### config.mk
export PLATFORM = ihp-sg13g2
export DESIGN_NAME = program_loader
export DESIGN_NICKNAME = d
export VERILOG_FILES = /design/src/rtl/program_loader.sv
export SDC_FILE = /design/constraint.sdc
export NUM_CORES = 1
export LEC_CHECK = 0
export BUFFER_PORTS_ARGS = -buffer_cell sg13g2_buf_2
export CORE_AREA = 18 18 167 170
export DETAILED_ROUTE_END_ITERATION = 12
export DIE_AREA = 0 0 185 188
export PLACE_DENSITY_LB_ADDON = 0.1
export SLEW_MARGIN = 20
export SYNTH_ARGS = -nofsm -noshare
export SYNTH_HDL_FRONTEND = slang
export SYNTH_SLANG_ARGS = --single-unit
### constraint.sdc
create_clock -name clk -period 3.9 [get_ports clk]
set_input_delay 0.195 -clock clk [delete_from_list [all_inputs] [get_ports clk]]
set_output_delay 0.195 -clock clk [all_outputs]
set_load 0.005 [all_outputs]
### src/rtl/program_loader.sv
// Byte-stream program loader: packs little-endian bytes into 32-bit words,
// writes them to instruction memory, then releases the processor from reset.
//
// state | meaning
// LOAD  | accepting image bytes into the word buffer
// WRITE | one-cycle memory write of the assembled word
// DONE  | image loaded, processor running; waits for reload
// ERR   | truncated or oversized image; exits only on rst
module program_loader #(
    parameter int ADDR_W    = 8,
    parameter int MAX_WORDS = 2 ** ADDR_W
) (
    input  logic              clk,
    input  logic              rst,
    input  logic              in_valid,
    input  logic [7:0]        in_data,
    input  logic              in_last,
    output logic              in_ready,
    input  logic              reload,
    output logic [ADDR_W-1:0] mem_addr,
    output logic [31:0]       mem_data,
    output logic              mem_wren,
    output logic              cpu_rst,
    output logic              cpu_start,
    output logic [ADDR_W:0]   word_count,
    output logic              error
);

    localparam logic [1:0] S_LOAD  = 2'd0;
    localparam logic [1:0] S_WRITE = 2'd1;
    localparam logic [1:0] S_DONE  = 2'd2;
    localparam logic [1:0] S_ERR   = 2'd3;

    localparam logic [ADDR_W:0] MAX_CNT = (ADDR_W+1)'(MAX_WORDS);
    localparam logic [ADDR_W:0] CNT_ONE = (ADDR_W+1)'(1);

    logic [1:0]  state;
    logic [1:0]  byte_idx;
    logic [23:0] word_buf;
    logic        last_seen;

    // word_count doubles as the write index, so it can never wrap past MAX_CNT
    always_ff @(posedge clk or posedge rst) begin
        if (rst) begin
            state      <= S_LOAD;
            byte_idx   <= 2'd0;
            word_buf   <= 24'd0;
            last_seen  <= 1'b0;
            word_count <= '0;
            mem_addr   <= '0;
            mem_data   <= 32'd0;
            mem_wren   <= 1'b0;
            in_ready   <= 1'b0;
            cpu_rst    <= 1'b1;
            cpu_start  <= 1'b0;
            error      <= 1'b0;
        end else begin
            mem_wren <= 1'b0;
            case (state)
                S_LOAD: begin
                    in_ready <= 1'b1;
                    if (in_valid && in_ready) begin
                        if (word_count == MAX_CNT || (in_last && byte_idx != 2'd3)) begin
                            state    <= S_ERR;
                            in_ready <= 1'b0;
                            error    <= 1'b1;
                        end else if (byte_idx == 2'd3) begin
                            state     <= S_WRITE;
                            in_ready  <= 1'b0;
                            mem_wren  <= 1'b1;
                            mem_addr  <= word_count[ADDR_W-1:0];
                            mem_data  <= {in_data, word_buf};
                            last_seen <= in_last;
                        end else begin
                            case (byte_idx)
                                2'd0:    word_buf[7:0]   <= in_data;
                                2'd1:    word_buf[15:8]  <= in_data;
                                default: word_buf[23:16] <= in_data;
                            endcase
                            byte_idx <= byte_idx + 2'd1;
                        end
                    end
                end
                S_WRITE: begin
                    word_count <= word_count + CNT_ONE;
                    byte_idx   <= 2'd0;
                    if (last_seen) begin
                        state     <= S_DONE;
                        cpu_rst   <= 1'b0;
                        cpu_start <= 1'b1;
                    end else begin
                        state    <= S_LOAD;
                        in_ready <= 1'b1;
                    end
                end
                S_DONE: begin
                    if (reload) begin
                        state      <= S_LOAD;
                        word_count <= '0;
                        byte_idx   <= 2'd0;
                        last_seen  <= 1'b0;
                        in_ready   <= 1'b1;
                        cpu_rst    <= 1'b1;
                        cpu_start  <= 1'b0;
                    end
                end
                default: begin
                    in_ready  <= 1'b0;
                    cpu_rst   <= 1'b1;
                    cpu_start <= 1'b0;
                    error     <= 1'b1;
                end
            endcase
        end
    end

endmodule

==> impl_metrics.json, run 1 <==
{
  "status": "finished with violations",
  "violations": "max-fanout violations",
  "drv_slew": 0,
  "wl_per_cell_um": 31.0,
  "post-route-drc-count": 0,
  "synth_nets": 275,
  "drt_first_iter_violations": 77,
  "wl_metal2_mm": 5.87,
  "r2r_start": "word_count[3]",
  "dp_hpwl_mm": 8.58,
  "die_area_mm2": 0.0348,
  "diodes": 0,
  "netlist_area_mm2": 0.00652,
  "power.total_uw": 3220,
  "setup_viol": 0,
  "instances_no_fill": 373,
  "layout.nets": 375,
  "die_w_um": 185,
  "synthToLayoutAreaGrowth_pct": 20.3,
  "stdcell_area_mm2": 0.00785,
  "wl_metal3_mm": 5.67,
  "layout_common_cells": "83 x dfrbpq_1, 67 x mux2_1, 66 x buf_2",
  "gp_congestion": 0.477,
  "syn_inst": 262,
  "worstSetupEndpointType": "register",
  "final_min_period_over_clock_period_pct": 51.7,
  "cts_made_buffers": 17,
  "ys_ff_latch": 83,
  "grt_first_pass_wirelength_mm": 17.9,
  "mostFrequentLayoutCell": "dfrbpq_1",
  "path_class": "register to register",
  "worst_pin_slew_ns": 0.660,
  "drv_fanout": 1,
  "drive_gt1_share_pct": 23.9,
  "rr_endpoint": "mem_data[7]",
  "vias": 2202,
  "fmax_mhz": 496,
  "cts_tree": "built",
  "viasPerCell": 5.90,
  "required_ns": 4.08,
  "cap_violations": 0,
  "h-tree-depth": 4,
  "arrival_ns": 2.19,
  "critical_path.endpoint": "mem_data[7]",
  "path_clk_slew_ns": 0.03,
  "grt_usage_pct": 4.67,
  "yosys_warnings": 1,
  "io_buffers": 66,
  "placed_cells": 343,
  "yosysUniqueCellTypes": 31,
  "startpoint": "word_count[3]",
  "start_kind": "register",
  "drtPass1Iterations": 4,
  "slew_headroom_pct": 73.7,
  "ios": 67,
  "wl_mm": 11.6,
  "grt_pass1_vias": 2487,
  "start_util_pct": 29.8,
  "fp-row-count": 39,
  "grt_setup_unrepaired": "false",
  "leakagePower_uw": 0.932,
  "yosysSeqAreaShare_pct": 62.3,
  "grt_max_degree": 17,
  "vdd_drop_max_v": 0.00390,
  "cts.path.max_buffers": 2,
  "ant_nets": 0,
  "core-area_mm2": 0.0219,
  "wl_metal4_um": 14,
  "syn_area_per_cell_um2": 24.9,
  "crit_fanout": 8,
  "fp.dieH_um": 188,
  "root_buffer": "buf_8",
  "ctsHoldBuffers": 0,
  "r2r_slack_ns": 1.88,
  "cts_resized": 0,
  "clock_sinks": 83,
  "layout_min_cycle_time_ns": 2.02,
  "hold_class": "primary input to register",
  "r2r_cells": 8,
  "dpl-instance-area_mm2": 0.00703,
  "p_per_area_mw_per_mm2": 411,
  "antenna_found_initial": 0,
  "fin_tns_setup_ns": 0,
  "taps": 0,
  "postCtsSetupBuffers": 0,
  "grt_overflow": 0,
  "hold_viol": 0,
  "clk_latency_ns": 0.30,
  "final.setup_skew_ns": 0.0112
}
## flip-flops by register name (all words and copies together), names as in the netlist
name and cells:
mem_data 32, last_seen 1, error 1, word_buf 24, byte_idx 2, cpu_rst 1, word_count 9, mem_wren 1
mem_addr 8, cpu_start 1, in_ready 1, state 2
## critical path, cell delays in order, from the launching register on
cell      delay [ns]
dfrbpq_1        0.24
nor4_2          0.18
and4_2          0.24
nand2b_2        0.12
or2_1           0.21
buf_1           0.23
buf_1           0.22
buf_1           0.25
mux2_1          0.21
## power breakdown
| group | internal (uW) | switching, uW |
|---|---|---|
| combinational | 329 | 212 |
| clock | 623 | 289 |
| sequential | 1630 | 139 |
| total | 2580 | 640 |
## routing by layer
metal / global-route usage (%) / up-vias / part of all wire, %
Metal3: 8.18 / 10 / 49
Metal1: - / 1191 / -
Metal4: 0 / 0 / 0.12
Metal5: 0 / - / 0
Metal2: 10.7 / 1001 / 51
## worst min path at each step
| stage | from | to | slack [ns] | cells past startpoint |
|---|---|---|---|---|
| 2_1_floorplan | cpu_rst | cpu_rst | 0.27 | 2 |
| 3_3_place_gp | cpu_rst | cpu_rst | 0.29 | 2 |
| 3_5_place_dp | cpu_rst | cpu_rst | 0.29 | 2 |
| 4_1_cts | in_data[2] | mem_data[26] | 0.09 | 2 |
| 5_1_grt | in_data[5] | word_buf[5] | 0.08 | 2 |
| 6_report | in_data[2] | mem_data[26] | 0.12 | 2 |
## kinds of logic (layout without fill, tap and decap cells)
logic type,count (synthesis),count (layout),synth area share (%)
and+or+nand+nor,57,57,8.29
AOI/OAI and AO/OA,29,29,4.31
xor gates and xnor gates,6,6,1.34
DFF,83,83,62.3
buffers and inverters,20,131,5.09
muxes,67,67,18.6
## layout make-up
class / count / area (um2)
timing repair buffer: 92 / 787
sequential: 83 / 4070
multi-input combinational: 159 / 2120
clock inverter: 13 / 70.8
inverter: 9 / 49.0
fill: 1347 / 14000
clock buffer: 17 / 749
## synthesized netlist by cell type (all sizes together)
library cell,count,area share [%]
a21oi,13,1.8
nand2,19,2.1
nand4,1,0.17
o21ai,11,1.5
nor4,4,1.2
a22oi,1,0.17
buf,11,4.3
dfrbpq,83,62
nand3b,1,0.19
nor2,9,1.0
inv,9,0.75
or2,2,0.28
nor2b,5,0.70
xor2,1,0.22
mux2,67,19
nand3,2,0.28
a21o,3,0.58
xnor2,5,1.1
a221oi,1,0.22
and2,3,0.42
nor3,5,0.81
and4,2,0.47
nand2b,3,0.50
and3,1,0.19
## stage by stage
stage          hold WS, ns  utilization (%)  worst slack, ns
3_3_place_gp         0.289             32.1             1.89
4_1_cts             0.0930             35.9             1.84
6_report             0.117             35.9             1.88
3_5_place_dp         0.295             32.1             1.85
2_1_floorplan        0.272                -             2.06
5_1_grt             0.0823             35.9             1.75
Note: power is estimated with default switching activity, not from simulation.
==> inputs of run 2 (changes only) <==
Clock period 3.9 ns to 1.8 ns, I/O delays scaled along.
==> run 2 against run 1 <==
- the run still ends with max-fanout violations unresolved
- global-route usage about the same
- setup slack got worse by 1.6 ns
- via count increased by 1.4%
- count of clock-buffer cells in the layout unchanged
- first-iteration DRC count increased by 6.5%
- non-clock buffer count increased by 13
- power increased by 120%
- critical path depth decreased by 2
- largest cell class unchanged
- largest power group unchanged
- highest routed layer unchanged
==> impl_metrics.json, run 2 (synthesis gave the netlist of run 1 again) <==
{
  "clk_latency_ns": 0.30,
  "critical_path_buf_inv_count": 1,
  "stdcell_area_mm2": 0.00806,
  "critPathTopFamily": "simple AND/OR/NAND/NOR gates",
  "multiInputGateArea_mm2": 0.00212,
  "arrival_ns": 1.73,
  "leakagePower_uw": 0.922,
  "clock_sinks": 83,
  "core-area_mm2": 0.0219,
  "top_layer": "Metal4",
  "ios": 67,
  "post-route-drc-count": 0,
  "cts_resized": 0,
  "wl_metal3_mm": 5.67,
  "nFillCells": 1350,
  "antenna_found_initial": 0,
  "path_class": "register to register",
  "mostFrequentLayoutCell": "dfrbpq_1",
  "fin_tns_setup_ns": 0,
  "r2r_slack_ns": 0.25,
  "final_min_period_over_clock_period_pct": 85.9,
  "dpl-instance-area_mm2": 0.00712,
  "grt_max_degree": 17,
  "cts_made_buffers": 17,
  "diodes": 0,
  "crit_fanout": 8,
  "vdd_drop_max_v": 0.00651,
  "start_util_pct": 29.8,
  "reg_top3": "mem_data: 32 flops, word_buf: 24 flops, word_count: 9 flops",
  "drv_slew": 0,
  "top_register": "mem_data",
  "grt_first_pass_wirelength_mm": 17.9,
  "wl_metal4_um": 33,
  "root_buffer": "buf_8",
  "wl_per_cell_um": 29.6,
  "viasPerCell": 5.78,
  "status": "finished with violations",
  "io_buffers": 66,
  "required_ns": 1.98,
  "crit_chain": "nor4_2, and4_2, nand2b_2, or2_1, buf_1, mux2_1",
  "post-place-ws_ns": 0.208,
  "layout_min_cycle_time_ns": 1.55,
  "drtPass1Iterations": 4,
  "violations": "max-fanout violations",
  "setup_viol": 0,
  "taps": 0,
  "layout_common_cells": "83 x dfrbpq_1, 67 x mux2_1, 67 x buf_2",
  "vias": 2233,
  "fp-row-count": 39,
  "path_clk_slew_ns": 0.03,
  "power.total_uw": 6980,
  "ant_nets": 0,
  "fmax_mhz": 647,
  "final.setup_skew_ns": 0.00756,
  "grt_usage_pct": 4.67,
  "fin_ws_ns": 0.254,
  "hold_viol": 0,
  "slew_headroom_pct": 88.2,
  "gp_congestion": 0.478,
  "grt_setup_unrepaired": "false",
  "drt_first_iter_violations": 82,
  "p_per_area_mw_per_mm2": 866,
  "seqCellArea_mm2": 0.00407,
  "cpPeakStageDelay_ns": 0.26,
  "drv_fanout": 1,
  "cts_tree": "built",
  "cts.path.max_buffers": 2,
  "dp_hpwl_mm": 8.54,
  "drive_gt1_share_pct": 24.1,
  "worstSetupEndpointType": "register",
  "start_kind": "register",
  "fp.dieH_um": 188,
  "grt_pass1_vias": 2600,
  "hold_class": "primary input to register",
  "wl_metal2_mm": 5.73,
  "die_area_mm2": 0.0348,
  "wl_mm": 11.4,
  "largest_reg_flops": 32,
  "cpMaxStageDelayCell": "buf_1",
  "cap_violations": 0,
  "layout.nets": 388,
  "die_w_um": 185,
  "h-tree-depth": 4,
  "grt_overflow": 0,
  "synthToLayoutAreaGrowth_pct": 23.5,
  "worst_pin_slew_ns": 0.296
}
==> run 2: cell count changes in the layout (fill, tap and decap cells not counted), sizes merged <==
cell         change
buf              +6
dlygate4sd3      +7
==> run 2: worst paths after layout <==
check                         startpoint            end  depth (start not counted)
max in group asynchronous            rst   mem_data[11]                          4
min in group asynchronous            rst  word_count[7]                          2
setup / recovery           word_count[3]   mem_data[10]                          6
hold / removal                in_data[3]   word_buf[11]                          2
setup reg to reg           word_count[3]   mem_data[10]                          6
hold reg to reg                  cpu_rst        cpu_rst                          2
==> run 2: layout make-up <==
class,count,area share [%]
repair buffers,105,12.4
clock buffers,17,9.30
inverters,9,0.608
clock inverters,13,0.878
multi-input cells,159,26.4
flip-flops and latches,83,50.5
==> run 2: worst reg2reg max path: cells and delay by family, from the launching register on <==
kind	cells	stage delay, ns
muxes	1	0.20
and+or+nand+nor	4	0.74
DFF	1	0.24
buffers and inverters	1	0.26
==> run 2: layer usage <==
layer	up-vias	track usage (%)
Metal1	1222	-
Metal2	1007	10.5
Metal3	4	8.34
Metal4	0	0
Metal5	-	0
==> run 2: what timing repair did <==
action	in CTS	in global routing
hold endpoints to repair	8	8
setup buffers	0	0
hold buffers	4	3
==> run 2: stage by stage <==
step	util (%)	instances	hold WS (ns)
6_report	36.8	386	0.0193
5_1_grt	36.8	386	0.0189
4_1_cts	36.6	383	0.000965
3_5_place_dp	32.6	349	0.303
3_3_place_gp	32.6	349	0.292
2_1_floorplan	-	262	0.219
==> run 2: where the power goes <==
part / switching [uW] / total (uW) / internal, uW
registers: 295 / 3820 / 3530
clock network: 605 / 1960 / 1350
logic: 467 / 1200 / 735
==> inputs of run 3 (changes only) <==
Settings changed: CORE_AREA 18 18 167 170 to 18 18 124 231, DIE_AREA 0 0 185 188 to 0 0 142 249.
==> run 3 against run 2 <==
- the flow still finishes with violations (max-fanout violations)
- register-to-register slack hardly changed
- critical path depth is 1 higher
- setup slack better by 0.0055 ns
- via count is 0.45% higher
- flip-flop and latch count stayed put
- critical endpoint is now mem_data[15]
- largest cell class unchanged
- largest power group unchanged
==> impl_metrics.json, run 3 (synthesis gave the netlist of run 1 again) <==
{
  "slew_headroom_pct": 75.4,
  "grt_usage_pct": 4.75,
  "start_util_pct": 29.2,
  "reg_top3": "mem_data: 32 flops, word_buf: 24 flops, word_count: 9 flops",
  "min_from": "in_data[4]",
  "grt_pass1_vias": 2520,
  "path_class": "register to register",
  "p_seq_share_pct": 54.7,
  "final_min_period_over_clock_period_pct": 85.6,
  "worst_pin_slew_ns": 0.616,
  "arrival_ns": 1.72,
  "mostFrequentLayoutCell": "dfrbpq_1",
  "cts.path.max_buffers": 2,
  "pwr-share-comb_pct": 17.1,
  "fin_util_pct": 35.4,
  "fp-row-count": 56,
  "violations": "max-fanout violations",
  "postCtsSetupBuffers": 0,
  "p_per_area_mw_per_mm2": 883,
  "taps": 0,
  "p_clk_share_pct": 28.3,
  "ios": 67,
  "clock_sinks": 83,
  "vias": 2243,
  "largest_reg_flops": 32,
  "stdcell_area_mm2": 0.00792,
  "hold_viol": 0,
  "cpMaxStageDelayCell": "dfrbpq_1",
  "dpl-instance-area_mm2": 0.00705,
  "setup_viol": 0,
  "drtPass1Iterations": 4,
  "die_w_um": 142,
  "synthToLayoutAreaGrowth_pct": 21.4,
  "clk_latency_ns": 0.30,
  "gp_congestion": 0.490,
  "crit_chain": "nor4_2, and4_2, nand2b_2, or2_1, buf_1, buf_2, mux2_1",
  "path_clk_slew_ns": 0.03,
  "crit_fanout": 7,
  "fin_tns_setup_ns": 0,
  "cts_made_buffers": 17,
  "grt_overflow": 0,
  "ant_nets": 0,
  "status": "finished with violations",
  "fin_ws_ns": 0.259,
  "power.total_uw": 6990,
  "io_buffers": 66,
  "viasPerCell": 5.93,
  "grt_first_pass_wirelength_mm": 18.0,
  "post-route-drc-count": 0,
  "layout_common_cells": "83 x dfrbpq_1, 69 x buf_2, 67 x mux2_1",
  "r2r_start": "word_count[3]",
  "h-tree-depth": 4,
  "grt_max_degree": 17,
  "nFillCells": 1409,
  "antenna_found_initial": 0,
  "internal_power_uw": 5600,
  "vdd_drop_max_v": 0.00679,
  "cpPeakStageDelay_ns": 0.24,
  "grt_setup_unrepaired": "false",
  "drt_first_iter_violations": 76,
  "dp_hpwl_mm": 8.54,
  "top_register": "mem_data",
  "worstSetupEndpointType": "register",
  "swShare_pct": 19.9,
  "power.switching_uw": 1390,
  "cap_violations": 0,
  "cts_resized": 0,
  "hold_class": "primary input to register",
  "root_buffer": "buf_8",
  "post-place-ws_ns": 0.226,
  "drv_fanout": 1,
  "die_area_mm2": 0.0354,
  "wl_mm": 11.6,
  "final.setup_skew_ns": 0.00429,
  "layout.nets": 380,
  "leakagePower_uw": 0.955,
  "diodes": 0,
  "startpoint": "word_count[3]",
  "cts_tree": "built",
  "wl_per_cell_um": 30.7,
  "required_ns": 1.98,
  "fp.dieH_um": 249,
  "fmax_mhz": 649,
  "drv_slew": 0,
  "drive_gt1_share_pct": 24.3,
  "layout_min_cycle_time_ns": 1.54,
  "start_kind": "register",
  "core-area_mm2": 0.0224
}
## run 3: cell types whose count changed in the layout (fill, tap and decap cells not counted), sizes merged
| cell | change |
|---|---|
| buf | -4 |
| dlygate4sd3 | -4 |
## run 3: worst max-delay path, delay by kind of cell, from the launching register on
| family | cells | cell delay [ns] |
|---|---|---|
| simple gates | 4 | 0.61 |
| mux | 1 | 0.19 |
| buf+inv | 2 | 0.39 |
| flops | 1 | 0.24 |
## run 3: path summary, 6_finish.rpt
path / slack, ns / cells past startpoint / endpoint
max in group asynchronous: 1.07 / 4 / mem_data[6]
min reg2reg: 0.30 / 2 / cpu_rst
min: 0.02 / 2 / word_buf[4]
min in group asynchronous: 0.18 / 2 / word_count[3]
max: 0.26 / 7 / mem_data[15]
max reg2reg: 0.26 / 7 / mem_data[15]
## run 3: per-layer routing
metal	global-route usage, %	wire (um)	vias up
Metal5	0	0	-
Metal3	8.20	5730	7
Metal1	-	-	1209
Metal4	0	23	0
Metal2	11.1	5840	1027
## run 3: area by class of cell
cell class                 instances  area (um2)  area share [%]
sequential                        83        4070            51.4
multi-input combinational        159        2120            26.8
timing repair buffer              97         856            10.8
clock buffer                      17         749            9.47
clock inverter                    13        70.8           0.894
inverter                           9        49.0           0.619
## run 3: timing repair
item                                    4_1_cts  5_1_grt
hold endpoints to repair                      4        0
endpoints found under the setup margin        0        0
hold buffers                                  3        0
## run 3: per-stage QoR
| stage | std cells | hold slack [ns] |
|---|---|---|
| finish | 378 | 0.0203 |
| global route | 378 | 0.00238 |
| CTS | 378 | 0.00270 |
| detailed placement | 345 | 0.294 |
| global placement | 345 | 0.288 |
| floorplan | 262 | 0.219 |
## run 3: power by group through the flow
stage                     combinational, uW  sequential, uW  clock, uW
after global placement                 1220            3840          0
after floorplan                         771            3780          0
final                                  1190            3820       1980
after detailed placement               1220            3860          0
after global routing                   1330            3900       2090
after CTS                              1230            3840       2010
